--- src/rtl/inst_fetch.sv ---
// Instruction fetch stage: owns the PC, fetches words over a req/ack
// handshake and hands instructions to decode through a registered output
// backed by a one-entry skid buffer. Redirects squash wrong-path fetches.
module inst_fetch #(
   parameter logic [31:0] RESET_PC = 32'h0000_0000,
   parameter logic [31:0] NOP_INST = 32'h0000_0013
) (
   input  logic        clk,
   input  logic        rst,
   output logic        imemReq,
   output logic [31:0] imemAddr,
   input  logic        imemAck,
   input  logic [31:0] imemData,
   input  logic        stall,
   input  logic        branchEn,
   input  logic [31:0] branchTarget,
   output logic        instValid,
   output logic [31:0] inst,
   output logic [31:0] instPc,
   output logic [31:0] pcPlus4,
   output logic        misalignErr
);

   localparam logic [31:0] PC_STEP = 32'd4;

   typedef enum logic [1:0] {
      IDLE  = 2'd0,
      REQ   = 2'd1,
      DRAIN = 2'd2,
      HOLD  = 2'd3
   } state_t;

   state_t      state, state_nxt;
   logic [31:0] pc, pc_nxt;
   logic [31:0] req_addr_nxt;
   logic        req_nxt;
   logic        out_valid_nxt;
   logic [31:0] out_inst_nxt, out_pc_nxt;
   logic        skid_valid, skid_valid_nxt;
   logic [31:0] skid_inst, skid_inst_nxt;
   logic [31:0] skid_pc, skid_pc_nxt;
   logic        squash, squash_nxt;
   logic        misalign_nxt;
   logic        out_free_c;

   // Output register can take a new word when empty or being consumed now
   assign out_free_c = !instValid || !stall;

   // Next-state, fetch sequencing, delivery and redirect handling
   always_comb begin
      state_nxt      = state;
      pc_nxt         = pc;
      req_addr_nxt   = imemAddr;
      out_valid_nxt  = instValid;
      out_inst_nxt   = inst;
      out_pc_nxt     = instPc;
      skid_valid_nxt = skid_valid;
      skid_inst_nxt  = skid_inst;
      skid_pc_nxt    = skid_pc;
      squash_nxt     = squash;
      misalign_nxt   = 1'b0;

      if (branchEn) begin
         // Redirect wins over everything; any same-cycle ack data is dropped
         pc_nxt         = {branchTarget[31:2], 2'b00};
         out_valid_nxt  = 1'b0;
         out_inst_nxt   = NOP_INST;
         skid_valid_nxt = 1'b0;
         misalign_nxt   = (branchTarget[1:0] != 2'b00);
         if (imemReq && !imemAck) begin
            squash_nxt = 1'b1;
            state_nxt  = DRAIN;
         end else begin
            squash_nxt   = 1'b0;
            state_nxt    = REQ;
            req_addr_nxt = {branchTarget[31:2], 2'b00};
         end
      end else begin
         if (out_free_c) begin
            if (skid_valid) begin
               out_valid_nxt  = 1'b1;
               out_inst_nxt   = skid_inst;
               out_pc_nxt     = skid_pc;
               skid_valid_nxt = 1'b0;
            end else begin
               out_valid_nxt = 1'b0;
               out_inst_nxt  = NOP_INST;
            end
         end

         case (state)
            IDLE: begin
               state_nxt    = REQ;
               req_addr_nxt = pc;
            end
            REQ: begin
               if (imemAck && !squash) begin
                  pc_nxt = pc + PC_STEP;
                  if (out_free_c && !skid_valid) begin
                     out_valid_nxt = 1'b1;
                     out_inst_nxt  = imemData;
                     out_pc_nxt    = imemAddr;
                     state_nxt     = REQ;
                     req_addr_nxt  = pc + PC_STEP;
                  end else begin
                     skid_valid_nxt = 1'b1;
                     skid_inst_nxt  = imemData;
                     skid_pc_nxt    = imemAddr;
                     state_nxt      = HOLD;
                  end
               end
            end
            HOLD: begin
               if (!skid_valid || out_free_c) begin
                  state_nxt    = REQ;
                  req_addr_nxt = pc;
               end
            end
            DRAIN: begin
               if (imemAck) begin
                  squash_nxt   = 1'b0;
                  state_nxt    = REQ;
                  req_addr_nxt = pc;
               end
            end
            default: state_nxt = IDLE;
         endcase
      end

      req_nxt    = (state_nxt == REQ) || (state_nxt == DRAIN);
      out_pc_nxt = out_pc_nxt;
   end

   // State, PC, request and buffer registers
   always_ff @(posedge clk or negedge rst) begin
      if (!rst) begin
         state       <= IDLE;
         pc          <= RESET_PC;
         imemAddr    <= RESET_PC;
         imemReq     <= 1'b0;
         instValid   <= 1'b0;
         inst        <= NOP_INST;
         instPc      <= 32'h0000_0000;
         pcPlus4     <= 32'h0000_0004;
         skid_valid  <= 1'b0;
         skid_inst   <= NOP_INST;
         skid_pc     <= 32'h0000_0000;
         squash      <= 1'b0;
         misalignErr <= 1'b0;
      end else begin
         state       <= state_nxt;
         pc          <= pc_nxt;
         imemAddr    <= req_addr_nxt;
         imemReq     <= req_nxt;
         instValid   <= out_valid_nxt;
         inst        <= out_inst_nxt;
         instPc      <= out_pc_nxt;
         pcPlus4     <= out_pc_nxt + PC_STEP;
         skid_valid  <= skid_valid_nxt;
         skid_inst   <= skid_inst_nxt;
         skid_pc     <= skid_pc_nxt;
         squash      <= squash_nxt;
         misalignErr <= misalign_nxt;
      end
   end

endmodule
--- config.mk ---
export PLATFORM = asap7
export DESIGN_NAME = inst_fetch
export DESIGN_NICKNAME = d
export VERILOG_FILES = /design/src/rtl/inst_fetch.sv
export SDC_FILE = /design/constraint.sdc
export NUM_CORES = 1
export LEC_CHECK = 0
export BUFFER_PORTS_ARGS = -buffer_cell BUFx2_ASAP7_75t_R
export CAP_MARGIN = 20
export CORE_ASPECT_RATIO = 0.5
export CORE_MARGIN = 1
export CORE_UTILIZATION = 30
export CORNER = BC
export CTS_CLUSTER_DIAMETER = 40
export DETAILED_ROUTE_END_ITERATION = 10
export GPL_ROUTABILITY_DRIVEN = 0
export GPL_TIMING_DRIVEN = 0
export PLACE_DENSITY = 0.58
export SLEW_MARGIN = 30
export SYNTH_ARGS = -nofsm -noshare
export SYNTH_HDL_FRONTEND = slang
export SYNTH_SLANG_ARGS = --single-unit
--- constraint.sdc ---
# times in ps, capacitances in fF
create_clock -name clk -period 750 [get_ports clk]
set_clock_uncertainty 20 [all_clocks]
set_input_delay 37.5 -clock clk [delete_from_list [all_inputs] [get_ports clk]]
set_output_delay 37.5 -clock clk [all_outputs]
set_load 5 [all_outputs]
# --- Yosys cells after proc, flatten, opt, wreduce, memory -nomap -nowiden ---
# Index checks and enable logic that the tools add are counted.
# W data, S select, Z words.
totals:
  output_inout_bits: 131
  latchBits: 0
  elab_cells: 93
  ramBits: 0
  register_bits: 231
  memories: 0
  rom_bits: 0
op_classes:
  n_addsub: 2
  n_lt_le_gt_ge: 0
  n_bitwise: 2
  n_shift: 0
  n_mul: 0
  eq_ne: 10
  div: 0
  mux: 45
  reduce_logical: 21
ops:
  columns: ["cell", "count"]
  rows:
  - ["$mux W32", 21]
  - ["$pmux W32 S4", 1]
  - ["$add A32 B3 Y32 const B", 2]
  - ["$mux W1", 16]
  - ["$mux W2", 6]
  - ["$ne A3 B3 Y1 const B", 4]
  - ["$reduce_bool A2 Y1", 5]
  - ["$pmux W2 S4", 1]
  - ["$eq A2 B2 Y1 const B", 3]
  - ["$logic_not A1 Y1", 5]
  - ["$reduce_and A5 Y1", 1]
  - ["$eq A2 B1 Y1 const B", 2]
  - ["$reduce_and A2 Y1", 2]
  - ["$reduce_and A4 Y1", 1]
  - ["$logic_and A1 B1 Y1", 3]
  - ["$logic_or A1 B1 Y1", 3]
  - ["$logic_not A2 Y1", 1]
  - ["$ne A2 B2 Y1 const B", 1]
  - ["$not A1 Y1", 2]

# --- Longest topological paths before layout ---
# Gate-level depths: netlist of the first run.
logic_depth:
  word_depth: 9
  ltp_mapped: 13
  ltp_nobuf: 9

# --- Least setup slack after synthesis of the first run ---
# No wires, ideal clock.
synth_timing:
  path_type: "register to register"
  start: "register pc[2]"
  end: "register imemAddr[30]"
  synth_period_minus_slack_ps: 345.1
  t_arrival_ps: 309.9
  setup_slack_ps: 404.9
  setup_time_ps: 15.2
  required_time_ps: 714.8
  stages_incl_launch_ff: 14
  path_cell_list: "DFFASRHQNx1 > BUFx6f > OR5x1 > BUFx3 > OR2x2 > BUFx6f > OR5x1 > BUFx3 > OR4x1 > BUFx6f > OR4x1 > XNOR2x1 > OA211x2 > AOI21x1"
synth_via:
  elab_chain_len: 5
synth_lines:
  columns: ["item", "line", "source"]
  rows:
  - ["from (decl)", "34", "logic [31:0] pc, pc_nxt;"]
  - ["from (signal assigned)", "152", "pc <= pc_nxt;"]
  - ["$add A32 B3 Y32", "104", "req_addr_nxt = pc + PC_STEP;"]
  - ["$mux W32", "99", "if (out_free_c && !skid_valid) begin"]
  - ["$mux W32", "97", "if (imemAck && !squash) begin"]
  - ["$pmux W32 S4", "91", "case (state)"]
  - ["$mux W32", "63", "if (branchEn) begin"]
  - ["to (signal assigned)", "153", "imemAddr <= req_addr_nxt;"]
  - ["to (decl)", "11", "output logic [31:0] imemAddr,"]
# No other way between the ends. The select of a mux whose other input is x is not followed.
# A chain may end at the register's enable or synchronous reset.

# --- Worst setup path after layout of the first run ---
layout_timing:
  start: "register state[0]"
  end: "register pcPlus4[29]"
layout_via:
  elab_chain_len: 4
layout_lines:
  columns: ["item", "line", "source"]
  rows:
  - ["from (decl)", "33", "state_t state, state_nxt;"]
  - ["from (signal assigned)", "151", "state <= state_nxt;"]
  - ["$eq A2 B1 Y1", "91", null]
  - ["$mux W32", "91", null]
  - ["$mux W32", "63", null]
  - ["net out_pc_nxt[5]", "38", "logic [31:0] out_inst_nxt, out_pc_nxt;"]
  - ["$add A32 B3 Y32", "158", "pcPlus4 <= out_pc_nxt + PC_STEP;"]
  - ["to (signal assigned)", "158", null]
  - ["to (decl)", "20", "output logic [31:0] pcPlus4,"]
# The timed path passes the listed nets, and every way through them passes these cells.

==> results of run 1 <==
-- final cells by class --
cell class,instances,area (sq um)
Buffer,105,8.09
Clock buffer,19,5.03
Clock inverter,3,0.365
Fill cell,2898,352
Inverter,170,7.51
Multi-Input combinational cell,689,74.6
Sequential cell,225,85.3
Tap cell,158,4.61
Tie cell,225,9.84
Timing Repair Buffer,438,33.0
-- power groups by stage --
stage | clock, mW | sequential [mW] | combinational (mW)
final | 0.358 | 0.604 | 0.610
after CTS | 0.362 | 0.604 | 0.610
after floorplan | 0 | 0.604 | 0.427
after global routing | 0.374 | 0.609 | 0.633
after detailed placement | 0 | 0.613 | 0.563
after global placement | 0 | 0.618 | 0.559
-- path summary, 6_finish.rpt --
check	slack [ps]	startpoint	cells after the start	end
setup / recovery	371	state[0]	13	pcPlus4[29]
hold / removal	3	branchTarget[15]	6	pc[15]
setup reg to reg	371	state[0]	13	pcPlus4[29]
hold reg to reg	19	imemAddr[9]	1	imemAddr[9]
max in group asynchronous	626	rst	5	inst[1]
min in group asynchronous	9	rst	5	inst[26]
-- critical path: cells and delay by family (launching register included) --
family | cells | cell delay (ps)
AND/OR/NAND/NOR | 5 | 129
buffers and inverters | 6 | 115
flip-flops | 1 | 41
XOR/XNOR | 1 | 25
AO/OA/AOI/OAI | 1 | 24
-- cell families after synthesis --
logic type	share of synthesized area (%)
simple gates	16.1
xor+xnor	5.90
compound gates	20.5
flops	48.6
buf+inv	8.89
other cells	0.0249
-- metrics by stage --
step                      cell area [sq um]  setup slack [ps]
after floorplan                         185               405
after global placement                  204               272
after detailed placement                205               375
after CTS                               227               373
after global routing                    228               358
final                                   228               371
-- cell usage after synthesis (9+ instances only) --
cell type	n
AND3x1	30
OA21x2	52
OAI21x1	36
BUFx2	89
INVx1	166
AND4x1	16
AND2x2	18
AO221x1	9
OA211x2	85
DFFASRHQNx1	225
OR2x2	19
NOR2x1	57
BUFx3	12
NAND2x1	73
OR3x1	82
AO21x1	56
AOI21x1	36
XOR2x2	21
XNOR2x2	37
-- routing by layer --
metal	vias up	track usage [%]	part of all wire, %
M7	-	0	0
M6	0	0	0
M5	0	1.76	4.0
M4	227	1.07	6.5
M3	771	18.2	54
M2	7790	17.2	36
M1	5080	-	-
-- sequential cells by signal, indices dropped and copies added, names as in the netlist --
| name | count |
|---|---|
| imemAddr | 31 |
| instValid | 1 |
| imemReq | 1 |
| inst | 32 |
| instPc | 30 |
| pcPlus4 | 32 |
| skid_valid | 1 |
| pc | 30 |
| skid_pc | 31 |
| misalignErr | 1 |
| state | 2 |
| skid_inst | 32 |
| squash | 1 |
==> metrics.txt, run 1 <==
# TYPE chip_impl_metric gauge
chip_impl_info{name="outcome",value="complete, no violations"} 1
chip_impl_metric{name="post_synthesis_area_per_instance",unit="sq um"} 0.147
chip_impl_metric{name="amount_of_wire_on_m4_after_detailed_routing",unit="um"} 306
chip_impl_metric{name="clock_latency_of_the_later_clocked_register_in_the_worst_skew_pair",unit="ps"} 64
chip_impl_metric{name="signal_arrival_time_at_the_worst_endpoint",unit="ps"} 405
chip_impl_metric{name="synth_sequential_area_ratio",unit="%"} 48.6
chip_impl_metric{name="grt_max_degree",unit=""} 84
chip_impl_metric{name="drive_above_1_share",unit="%"} 43.8
chip_impl_metric{name="post_drt_wl_per_cell",unit="um"} 2.31
chip_impl_metric{name="dpl.hpwl",unit="mm"} 3.46
chip_impl_metric{name="synth_async_reset_ratio",unit="%"} 100
chip_impl_metric{name="synthDominantCellAreaShare",unit="%"} 48.6
chip_impl_metric{name="vias_per_cell",unit=""} 6.82
chip_impl_metric{name="drt-total-wl",unit="mm"} 4.69
chip_impl_info{name="layout.cells.most_common_list",value="523 x BUFx2, 225 x DFFASRHQNx1, 225 x TIEHIx1, 166 x INVx1, 85 x OA211x2"} 1
chip_impl_metric{name="synthesis.instances",unit=""} 1190
chip_impl_metric{name="initial_core_util",unit="%"} 30.2
chip_impl_metric{name="vdd_drop_max",unit="V"} 0.00286
chip_impl_metric{name="slew_violations",unit=""} 0
chip_impl_metric{name="dp_cells",unit=""} 1771
chip_impl_metric{name="cts_buffers",unit=""} 14
chip_impl_metric{name="wl_m2",unit="mm"} 1.67
chip_impl_metric{name="final_util",unit="%"} 39.3
chip_impl_metric{name="finalSetupViolations",unit=""} 0
chip_impl_metric{name="clock_sink_count",unit=""} 225
chip_impl_metric{name="critical-path-max-stage-delay",unit="ps"} 41
chip_impl_metric{name="netlist_area_before_placement",unit="sq um"} 176
chip_impl_metric{name="share_of_total_power_in_the_clock_network",unit="%"} 22.8
chip_impl_metric{name="count_of_inserted_antenna_diode_cells",unit=""} 0
chip_impl_metric{name="path_clk_slew",unit="ps"} 14
chip_impl_info{name="hold_class",value="input pin to register"} 1
chip_impl_metric{name="totalNegativeSetupSlack",unit="ps"} 0
chip_impl_metric{name="timing.fmax",unit="GHz"} 2.64
chip_impl_info{name="top_area_cells_in_the_synthesized_netlist",value="DFFASRHQNx1 49%, OA211x2 5.6%, INVx1 4.1%"} 1
chip_impl_metric{name="wire_length_of_the_first_global_routing_pass",unit="mm"} 6.91
chip_impl_metric{name="portBuffers",unit=""} 197
chip_impl_metric{name="power_frac_comb",unit="%"} 38.8
chip_impl_metric{name="p_leak",unit="nW"} 116
chip_impl_metric{name="first_global_vias",unit=""} 12765
chip_impl_metric{name="grt_overflow_total",unit=""} 0
chip_impl_metric{name="number_of_remaining_drc_errors",unit=""} 0
chip_impl_info{name="clock_tree_from_tritoncts",value="built"} 1
chip_impl_info{name="grt_setup_unrepaired",value="no"} 1
chip_impl_metric{name="h-tree-depth",unit=""} 1
chip_impl_metric{name="die_y",unit="um"} 19.1
chip_impl_metric{name="route.vias.total",unit=""} 13868
chip_impl_metric{name="area_delta_synth_final",unit="%"} 30.1
chip_impl_metric{name="synth-warning-count",unit=""} 1
chip_impl_metric{name="swShare",unit="%"} 36.0
chip_impl_metric{name="worst_pin_slew",unit="ps"} 182
chip_impl_info{name="dominantRegCellSynth",value="DFFASRHQNx1"} 1
chip_impl_metric{name="post_synthesis_register_bit_count",unit=""} 225
chip_impl_metric{name="layout_net_count",unit=""} 1937
chip_impl_metric{name="cp_max_fo",unit=""} 10
chip_impl_metric{name="timing.slew.headroom",unit="%"} 43.1
chip_impl_info{name="synth_top_cell_by_area",value="DFFASRHQNx1"} 1
chip_impl_metric{name="hold_viol_final",unit=""} 0
chip_impl_metric{name="gr-usage-all-layers",unit="%"} 7.93
chip_impl_metric{name="instances_no_fill",unit=""} 2032
chip_impl_info{name="cp-start-kind",value="register"} 1
chip_impl_metric{name="rows",unit=""} 63
chip_impl_metric{name="netlist-cell-type-count",unit=""} 41
chip_impl_metric{name="power_per_cell_area",unit="nW/um^2"} 6880
chip_impl_metric{name="floorplan.io_pins",unit=""} 200
chip_impl_info{name="clock-root-buffer",value="BUFx8"} 1
chip_impl_metric{name="detailedRoute.firstIterationViolations",unit=""} 309
chip_impl_metric{name="chipWidth",unit="um"} 36.2
chip_impl_metric{name="seq_power_share",unit="%"} 38.4
chip_impl_metric{name="net-switching-power",unit="uW"} 565
chip_impl_metric{name="routed-wl-m3",unit="mm"} 2.52
chip_impl_metric{name="finalWorstPathRequiredPeriod",unit="ps"} 379
chip_impl_info{name="final_common_cell",value="BUFx2"} 1
chip_impl_metric{name="drt_first_pass_iters",unit=""} 4
chip_impl_metric{name="power",unit="mW"} 1.57
chip_impl_metric{name="core_area",unit="sq um"} 581
chip_impl_metric{name="cts.repair_timing.setup_buffer_count",unit=""} 0
chip_impl_metric{name="holdBufCountCts",unit=""} 234
chip_impl_metric{name="p_int",unit="mW"} 1.01
chip_impl_info{name="cp-end-kind",value="register"} 1
chip_impl_info{name="worst_path_max_delay_cell",value="DFFASRHQNx1"} 1
chip_impl_info{name="critPathKind",value="register to register"} 1
chip_impl_metric{name="die_area",unit="sq um"} 692
chip_impl_metric{name="drtAntennaViolNets",unit=""} 0
chip_impl_info{name="cp_common_cell",value="AND3x1"} 1
chip_impl_metric{name="cap_violations",unit=""} 0
chip_impl_metric{name="ctsResizeCount",unit=""} 0
chip_impl_metric{name="crit_required",unit="ps"} 776
chip_impl_metric{name="cts.path.max_buffers",unit=""} 3
chip_impl_metric{name="whs",unit="ps"} 2.59
chip_impl_metric{name="layout_worst_path_cycle_share",unit="%"} 50.5
chip_impl_info{name="critical_path_cell_sequence",value="BUFx4f, INVx3, AND3x1, BUFx3, AND3x1, BUFx2, AO221x1, BUFx3, AND5x2, AND3x1, BUFx3, AND3x1, XOR2x2"} 1
No activity file was read; power rests on OpenSTA's default activity.
==> run 2: changes to the inputs <==
--- a/config.mk
+++ b/config.mk
@@ -15,7 +15,7 @@
 export DETAILED_ROUTE_END_ITERATION = 10
 export GPL_ROUTABILITY_DRIVEN = 0
 export GPL_TIMING_DRIVEN = 0
-export PLACE_DENSITY = 0.58
+export PLACE_DENSITY = 0.6
 export SLEW_MARGIN = 30
 export SYNTH_ARGS = -nofsm -noshare
 export SYNTH_HDL_FRONTEND = slang
==> constraint.sdc (replaced) <==
# times in ps, capacitances in fF
create_clock -name clk -period 340 [get_ports clk]
set_clock_uncertainty 20 [all_clocks]
set_input_delay 17 -clock clk [delete_from_list [all_inputs] [get_ports clk]]
set_output_delay 17 -clock clk [all_outputs]
set_load 5 [all_outputs]
==> run 2 against run 1 <==
Effect of this change:
- combinational power grew 130%
- first-iteration DRC count shrank 7.4%
- non-clock buffer count grew 146
- sequential power grew 120%
- design area grew 5.4%
- final cell count grew 7.2%
- critical endpoint is now pcPlus4[25]
- largest power group unchanged
==> metrics.txt, run 2 (synthesized netlist as in run 1, its figures left out) <==
# TYPE chip_impl_metric gauge
chip_impl_metric{name="worst_slack",unit="ps"} 4.07
chip_impl_metric{name="cap_violations",unit=""} 0
chip_impl_metric{name="timing.fmax",unit="GHz"} 2.98
chip_impl_info{name="final_common_cell",value="BUFx2"} 1
chip_impl_metric{name="layout_net_count",unit=""} 2083
chip_impl_metric{name="hold_viol_final",unit=""} 0
chip_impl_metric{name="h-tree-depth",unit=""} 1
chip_impl_metric{name="pre_cts_slack",unit="ps"} -32.1
chip_impl_metric{name="drive_above_1_share",unit="%"} 48.3
chip_impl_info{name="outcome",value="complete, no violations"} 1
chip_impl_info{name="worst_r2r_endpoint",value="pcPlus4[25]"} 1
chip_impl_metric{name="initial_core_util",unit="%"} 30.2
chip_impl_metric{name="vias_per_cell",unit=""} 6.73
chip_impl_metric{name="portBuffers",unit=""} 197
chip_impl_metric{name="core_area",unit="sq um"} 581
chip_impl_metric{name="die_area",unit="sq um"} 692
chip_impl_metric{name="chipWidth",unit="um"} 36.2
chip_impl_metric{name="vdd_drop_max",unit="V"} 0.00615
chip_impl_metric{name="grt_overflow_total",unit=""} 0
chip_impl_metric{name="cp_max_fo",unit=""} 6
chip_impl_metric{name="floorplan.io_pins",unit=""} 200
chip_impl_metric{name="number_of_remaining_drc_errors",unit=""} 0
chip_impl_info{name="clock-root-buffer",value="BUFx8"} 1
chip_impl_info{name="worstReg2RegStart",value="squash"} 1
chip_impl_metric{name="swShare",unit="%"} 35.9
chip_impl_metric{name="net-switching-power",unit="mW"} 1.26
chip_impl_metric{name="grt_max_degree",unit=""} 67
chip_impl_metric{name="path_clk_slew",unit="ps"} 17
chip_impl_info{name="hold_class",value="input pin to register"} 1
chip_impl_metric{name="cts_buffers",unit=""} 14
chip_impl_metric{name="route.vias.total",unit=""} 14658
chip_impl_metric{name="detailedRoute.firstIterationViolations",unit=""} 286
chip_impl_metric{name="clock_sink_count",unit=""} 225
chip_impl_metric{name="first_global_vias",unit=""} 13538
chip_impl_info{name="reg_top3",value="inst (32), pcPlus4 (32), skid_inst (32)"} 1
chip_impl_metric{name="power_per_cell_area",unit="nW/um^2"} 14600
chip_impl_metric{name="final_util",unit="%"} 41.5
chip_impl_metric{name="finalWorstPathRequiredPeriod",unit="ps"} 336
chip_impl_info{name="worst_hold_path.endpoint",value="inst[6]"} 1
chip_impl_metric{name="slew_violations",unit=""} 0
chip_impl_metric{name="signal_arrival_time_at_the_worst_endpoint",unit="ps"} 361
chip_impl_metric{name="r2r.worst_path.cells",unit=""} 13
chip_impl_metric{name="wire_length_of_the_first_global_routing_pass",unit="mm"} 7.20
chip_impl_metric{name="seq_power_share",unit="%"} 37.8
chip_impl_metric{name="die_y",unit="um"} 19.1
chip_impl_metric{name="dpl.hpwl",unit="mm"} 3.43
chip_impl_metric{name="finalSetupViolations",unit=""} 0
chip_impl_metric{name="gr-usage-all-layers",unit="%"} 8.19
chip_impl_info{name="clock_tree_from_tritoncts",value="built"} 1
chip_impl_metric{name="layout_worst_path_cycle_share",unit="%"} 98.8
chip_impl_metric{name="min_delay_path_depth",unit=""} 6
chip_impl_info{name="cp-end-kind",value="register"} 1
chip_impl_info{name="critPathKind",value="register to register"} 1
chip_impl_metric{name="p_leak",unit="nW"} 126
chip_impl_metric{name="area_delta_synth_final",unit="%"} 37.1
chip_impl_metric{name="worst_pin_slew",unit="ps"} 197
chip_impl_info{name="startpoint_of_the_tightest_hold_check_path",value="imemData[6]"} 1
chip_impl_metric{name="drt_first_pass_iters",unit=""} 4
chip_impl_metric{name="cts.path.max_buffers",unit=""} 3
chip_impl_metric{name="r2r_slack",unit="ps"} 4
chip_impl_metric{name="clock_latency_of_the_later_clocked_register_in_the_worst_skew_pair",unit="ps"} 63
chip_impl_metric{name="share_of_total_power_in_the_clock_network",unit="%"} 22.4
chip_impl_metric{name="whs",unit="ps"} 3.46
chip_impl_metric{name="crit_required",unit="ps"} 365
chip_impl_metric{name="p_int",unit="mW"} 2.26
chip_impl_metric{name="drt-total-wl",unit="mm"} 4.84
chip_impl_metric{name="count_of_inserted_antenna_diode_cells",unit=""} 0
chip_impl_info{name="cp-start-kind",value="register"} 1
chip_impl_metric{name="timing.slew.headroom",unit="%"} 38.5
chip_impl_metric{name="rows",unit=""} 63
chip_impl_metric{name="power_frac_comb",unit="%"} 39.8
chip_impl_metric{name="post_drt_wl_per_cell",unit="um"} 2.22
chip_impl_info{name="layout.cells.most_common_list",value="634 x BUFx2, 225 x DFFASRHQNx1, 225 x TIEHIx1, 165 x INVx1, 85 x OA211x2"} 1
chip_impl_metric{name="drtAntennaViolNets",unit=""} 0
chip_impl_info{name="grt_setup_unrepaired",value="no"} 1
==> run 2: area by class of cell <==
type / count / area, sq um
Clock inverter: 4 / 0.554
Buffer: 102 / 8.30
Multi-Input combinational cell: 689 / 75.3
Sequential cell: 225 / 85.3
Inverter: 170 / 7.57
Tie cell: 225 / 9.84
Timing Repair Buffer: 587 / 44.1
Fill cell: 2877 / 340
Clock buffer: 19 / 5.03
Tap cell: 158 / 4.61
==> run 2: repair_timing <==
item | 4_1_cts | 5_1_grt
hold endpoints to repair | 305 | 0
setup endpoints to repair | 23 | 15
gates cloned | 0 | 1
hold buffers | 354 | 0
gates resized for setup | 26 | 8
pin swaps | 6 | 7
setup buffers | 27 | 5
==> run 2: worst max path at each step <==
stage	cells past startpoint	slack, ps	start	to
floorplan	13	-2	pc[2]	imemAddr[30]
global placement	1	-112	rst	skid_inst[0]
detailed placement	13	-32	state[0]	pcPlus4[26]
CTS	13	0.8	state[0]	pcPlus4[23]
global route	13	0.7	squash	pcPlus4[23]
finish	13	4	squash	pcPlus4[25]
==> run 2: critical path, cell delays in order, from the launching register on <==
cell and delay, ps:
DFFASRHQNx1 44, BUFx3 17, NAND2x2 11, OR3x1 24, BUFx6f 14, OA31x2 16, AO22x1 19, BUFx3 16
INVx3 8, AND5x2 35, AND3x4 26, BUFx4f 17, AND4x1 26, XOR2x1 16
==> run 2: layer usage <==
metal	GRT usage (%)	vias to the layer above	wire, um
M6	0	0	0
M5	2.17	0	233
M1	-	5373	-
M3	19.1	889	2640
M2	17.3	8154	1650
M4	0.834	242	309
M7	0	-	0
==> run 2: through the flow <==
stage	TNS [ps]	cell area, sq um	std cells	total power, mW
floorplan	-2.87	185	1414	2.27
detailed placement	-400	205	1772	2.59
global placement	-1497	204	1769	2.60
finish	0	241	2179	3.52
global route	0	241	2179	3.62
CTS	0	240	2175	3.52
==> run 2: power groups by stage <==
stage,clock network [mW],logic (mW),registers [mW]
after floorplan,0,0.943,1.33
after global placement,0,1.23,1.36
after detailed placement,0,1.24,1.35
after CTS,0.795,1.39,1.33
after global routing,0.820,1.45,1.34
final,0.787,1.40,1.33
==> run 3: changes to the inputs <==
--- a/config.mk
+++ b/config.mk
@@ -5,6 +5,7 @@
 export SDC_FILE = /design/constraint.sdc
 export NUM_CORES = 1
 export LEC_CHECK = 0
+export ABC_AREA = 1
 export BUFFER_PORTS_ARGS = -buffer_cell BUFx2_ASAP7_75t_R
 export CAP_MARGIN = 20
 export CORE_ASPECT_RATIO = 0.5
@@ -15,7 +16,7 @@
 export DETAILED_ROUTE_END_ITERATION = 10
 export GPL_ROUTABILITY_DRIVEN = 0
 export GPL_TIMING_DRIVEN = 0
-export PLACE_DENSITY = 0.6
+export PLACE_DENSITY = 0.59
 export SLEW_MARGIN = 30
 export SYNTH_ARGS = -nofsm -noshare
 export SYNTH_HDL_FRONTEND = slang
==> run 3 against run 2 <==
Effect of this change:
- sequential power is 5% higher
- first-iteration DRC count is 1.4% higher
- maximum frequency is 1.7% higher
- area after synthesis is 14% higher
- combinational power is 16% higher
- largest cell class is now multi-input combinational cells
- synthesized cell count is 23% higher
- largest power group unchanged
- critical endpoint is now pcPlus4[31]
==> metrics.txt, run 3 <==
# TYPE chip_impl_metric gauge
chip_impl_metric{name="area_delta_synth_final",unit="%"} 30.9
chip_impl_info{name="cp-start-kind",value="register"} 1
chip_impl_metric{name="clock_latency_of_the_later_clocked_register_in_the_worst_skew_pair",unit="ps"} 66
chip_impl_info{name="hold_class",value="input pin to register"} 1
chip_impl_metric{name="net-switching-power",unit="mW"} 1.51
chip_impl_metric{name="final_util",unit="%"} 39.8
chip_impl_metric{name="h-tree-depth",unit=""} 1
chip_impl_metric{name="post_drt_wl_per_cell",unit="um"} 2.31
chip_impl_info{name="layout.cells.most_common_list",value="623 x BUFx2, 225 x DFFASRHQNx1, 225 x TIEHIx1, 217 x INVx1, 161 x NOR2x1"} 1
chip_impl_metric{name="seq_power_share",unit="%"} 36.7
chip_impl_info{name="critPathKind",value="register to register"} 1
chip_impl_metric{name="seq_area",unit="sq um"} 85.3
chip_impl_info{name="clock-root-buffer",value="BUFx8"} 1
chip_impl_metric{name="number_of_remaining_drc_errors",unit=""} 0
chip_impl_metric{name="p_leak",unit="nW"} 135
chip_impl_metric{name="cp_max_fo",unit=""} 10
chip_impl_metric{name="count_of_inserted_antenna_diode_cells",unit=""} 0
chip_impl_info{name="post_synth_most_frequent_cells",value="225 x DFFASRHQNx1, 217 x INVx1, 162 x NOR2x1"} 1
chip_impl_info{name="grt_setup_unrepaired",value="yes"} 1
chip_impl_metric{name="finalWorstPathRequiredPeriod",unit="ps"} 330
chip_impl_info{name="worstReg2RegStart",value="state[0]"} 1
chip_impl_metric{name="power_frac_comb",unit="%"} 42.5
chip_impl_metric{name="whs",unit="ps"} 2.89
chip_impl_metric{name="p_int",unit="mW"} 2.32
chip_impl_metric{name="min_delay_path_depth",unit=""} 6
chip_impl_metric{name="drtAntennaViolNets",unit=""} 0
chip_impl_metric{name="cts.path.max_buffers",unit=""} 3
chip_impl_metric{name="swShare",unit="%"} 39.3
chip_impl_info{name="top_area_cells_in_the_synthesized_netlist",value="DFFASRHQNx1 43%, NOR2x1 7.1%, NAND2x1 6.9%"} 1
chip_impl_metric{name="synth-warning-count",unit=""} 1
chip_impl_metric{name="post_synthesis_area_per_instance",unit="sq um"} 0.137
chip_impl_metric{name="vias_per_cell",unit=""} 6.77
chip_impl_metric{name="finalSetupViolations",unit=""} 0
chip_impl_metric{name="multiInputGateArea",unit="sq um"} 98.8
chip_impl_metric{name="synthesis.instances",unit=""} 1469
chip_impl_metric{name="layout_net_count",unit=""} 2336
chip_impl_metric{name="slew_violations",unit=""} 0
chip_impl_metric{name="die_area",unit="sq um"} 782
chip_impl_info{name="final_common_cell",value="BUFx2"} 1
chip_impl_metric{name="crit_required",unit="ps"} 366
chip_impl_metric{name="timing.fmax",unit="GHz"} 3.03
chip_impl_metric{name="wire_length_of_the_first_global_routing_pass",unit="mm"} 8.41
chip_impl_metric{name="rows",unit=""} 67
chip_impl_metric{name="drt_first_pass_iters",unit=""} 4
chip_impl_metric{name="post_synthesis_register_bit_count",unit=""} 225
chip_impl_info{name="cp-end-kind",value="register"} 1
chip_impl_metric{name="drive_above_1_share",unit="%"} 39.3
chip_impl_info{name="worst_hold_path.endpoint",value="inst[7]"} 1
chip_impl_metric{name="final_area",unit="sq um"} 263
chip_impl_info{name="outcome",value="complete, no violations"} 1
chip_impl_metric{name="synthDominantCellAreaShare",unit="%"} 42.5
chip_impl_metric{name="r2r_slack",unit="ps"} 10
chip_impl_metric{name="gr-usage-all-layers",unit="%"} 8.54
chip_impl_metric{name="timing.slew.headroom",unit="%"} 48.0
chip_impl_metric{name="route.vias.total",unit=""} 16541
chip_impl_metric{name="detailedRoute.firstIterationViolations",unit=""} 290
chip_impl_metric{name="cts_buffers",unit=""} 14
chip_impl_info{name="synth_most_common_cell",value="DFFASRHQNx1"} 1
chip_impl_info{name="synth_top_cell_by_area",value="DFFASRHQNx1"} 1
chip_impl_metric{name="synth_sequential_area_ratio",unit="%"} 42.5
chip_impl_metric{name="synth_async_reset_ratio",unit="%"} 100
chip_impl_metric{name="first_global_vias",unit=""} 15305
chip_impl_metric{name="die_y",unit="um"} 20.3
chip_impl_metric{name="signal_arrival_time_at_the_worst_endpoint",unit="ps"} 356
chip_impl_metric{name="path_clk_slew",unit="ps"} 14
chip_impl_info{name="reg_top3",value="inst (32), pcPlus4 (32), skid_inst (32)"} 1
chip_impl_info{name="startpoint_of_the_tightest_hold_check_path",value="imemData[7]"} 1
chip_impl_metric{name="core_area",unit="sq um"} 660
chip_impl_metric{name="cap_violations",unit=""} 0
chip_impl_metric{name="dpl_cell_area",unit="sq um"} 230
chip_impl_metric{name="netlist-cell-type-count",unit=""} 34
chip_impl_metric{name="worst_pin_slew",unit="ps"} 166
chip_impl_metric{name="drt-total-wl",unit="mm"} 5.65
chip_impl_metric{name="power",unit="mW"} 3.83
chip_impl_metric{name="grt_max_degree",unit=""} 86
chip_impl_metric{name="floorplan.io_pins",unit=""} 200
chip_impl_metric{name="chipWidth",unit="um"} 38.6
chip_impl_metric{name="power_per_cell_area",unit="nW/um^2"} 14600
chip_impl_metric{name="fillers",unit=""} 3295
chip_impl_metric{name="hold_viol_final",unit=""} 0
chip_impl_metric{name="initial_core_util",unit="%"} 30.4
chip_impl_metric{name="netlist_area_before_placement",unit="sq um"} 201
chip_impl_metric{name="r2r.worst_path.cells",unit=""} 13
chip_impl_metric{name="layout_worst_path_cycle_share",unit="%"} 97.2
chip_impl_metric{name="share_of_total_power_in_the_clock_network",unit="%"} 20.8
chip_impl_metric{name="dpl.hpwl",unit="mm"} 4.19
chip_impl_info{name="clock_tree_from_tritoncts",value="built"} 1
chip_impl_metric{name="grt_overflow_total",unit=""} 0
chip_impl_metric{name="portBuffers",unit=""} 198
chip_impl_info{name="dominantRegCellSynth",value="DFFASRHQNx1"} 1
chip_impl_info{name="crit_start",value="state[0]"} 1
chip_impl_metric{name="vdd_drop_max",unit="V"} 0.00487
chip_impl_info{name="worst_r2r_endpoint",value="pcPlus4[31]"} 1
chip_impl_metric{name="clock_sink_count",unit=""} 225
## run 3: changes by cell type after synthesis, sizes merged, moves of 32 or more
| cell | delta |
|---|---|
| NOR2 | +120 |
| NAND2 | +98 |
| OR3 | -81 |
| AOI21 | +80 |
| AO21 | +59 |
| AND2 | +57 |
| INV | +53 |
| NAND3 | +45 |
| XNOR2 | -41 |
| OA211 | -38 |
| OA21 | -32 |
## run 3: worst max-delay path by stage
| stage | endpoint | slack [ps] | cells past startpoint |
|---|---|---|---|
| global route | pcPlus4[30] | -0.08 | 14 |
| detailed placement | pcPlus4[30] | -1 | 15 |
| global placement | skid_inst[0] | -121 | 1 |
| CTS | pcPlus4[30] | 2 | 15 |
| floorplan | pcPlus4[30] | 35 | 15 |
| finish | pcPlus4[31] | 10 | 13 |
## run 3: metal layers
layer	GRT usage, %	wire, um	up-vias
M1	-	-	6103
M2	18.9	2040	9206
M3	18.9	2930	980
M4	1.38	426	250
M5	2.10	248	2
M6	0	0	0
M7	0	0	-
## run 3: through the flow
step / cells / setup TNS, ps / setup WS, ps
CTS: 2436 / 0 / 1.75
global placement: 2059 / -2137 / -121
finish: 2443 / 0 / 9.64
floorplan: 1693 / 0 / 35.4
detailed placement: 2061 / -1.36 / -1.36
global route: 2443 / -0.101 / -0.0839
## run 3: logic make-up after synthesis
logic type             Yosys count  share of synthesized area, %
AO/OA/AOI/OAI                  394                          22.0
buffers and inverters          307                          8.26
XOR/XNOR                        28                          2.24
flip-flops                     225                          42.5
other                            1                        0.0218
AND/OR/NAND/NOR                514                          24.9
## run 3: what timing repair did
item,CTS,global route
pin swaps,0,2
hold buffers,350,2
endpoints found under the hold margin,336,2
endpoints found under the setup margin,5,9
setup buffers,1,5
## run 3: critical path, cell delays in order, from the launching register on
cell and delay (ps):
DFFASRHQNx1 54, INVx2 15, NAND2x2 14, NOR2x2 19, NAND2x2 14, BUFx2 33, NAND3x1 19, AOI21x1 19
NAND2x1 18, NOR2x1 18, AND2x2 23, NAND2x2 9, OAI21x1 11, NAND2x2 10
## run 3: final cells by class
type	count	share of cell area (%)
clock buffer	19	1.90
sequential	225	32.5
buffer	84	2.56
tie	225	3.75
timing repair buffer	558	15.8
clock inverter	5	0.255
tap	168	1.87
inverter	223	3.77
multi-input combinational	936	37.6
## run 3: power by group through the flow
| stage | registers, mW | clock network (mW) | logic, mW |
|---|---|---|---|
| final | 1.40 | 0.795 | 1.63 |
| after floorplan | 1.40 | 0 | 1.17 |
| after detailed placement | 1.42 | 0 | 1.47 |
| after global placement | 1.44 | 0 | 1.46 |
| after global routing | 1.42 | 0.832 | 1.69 |
| after CTS | 1.40 | 0.806 | 1.62 |
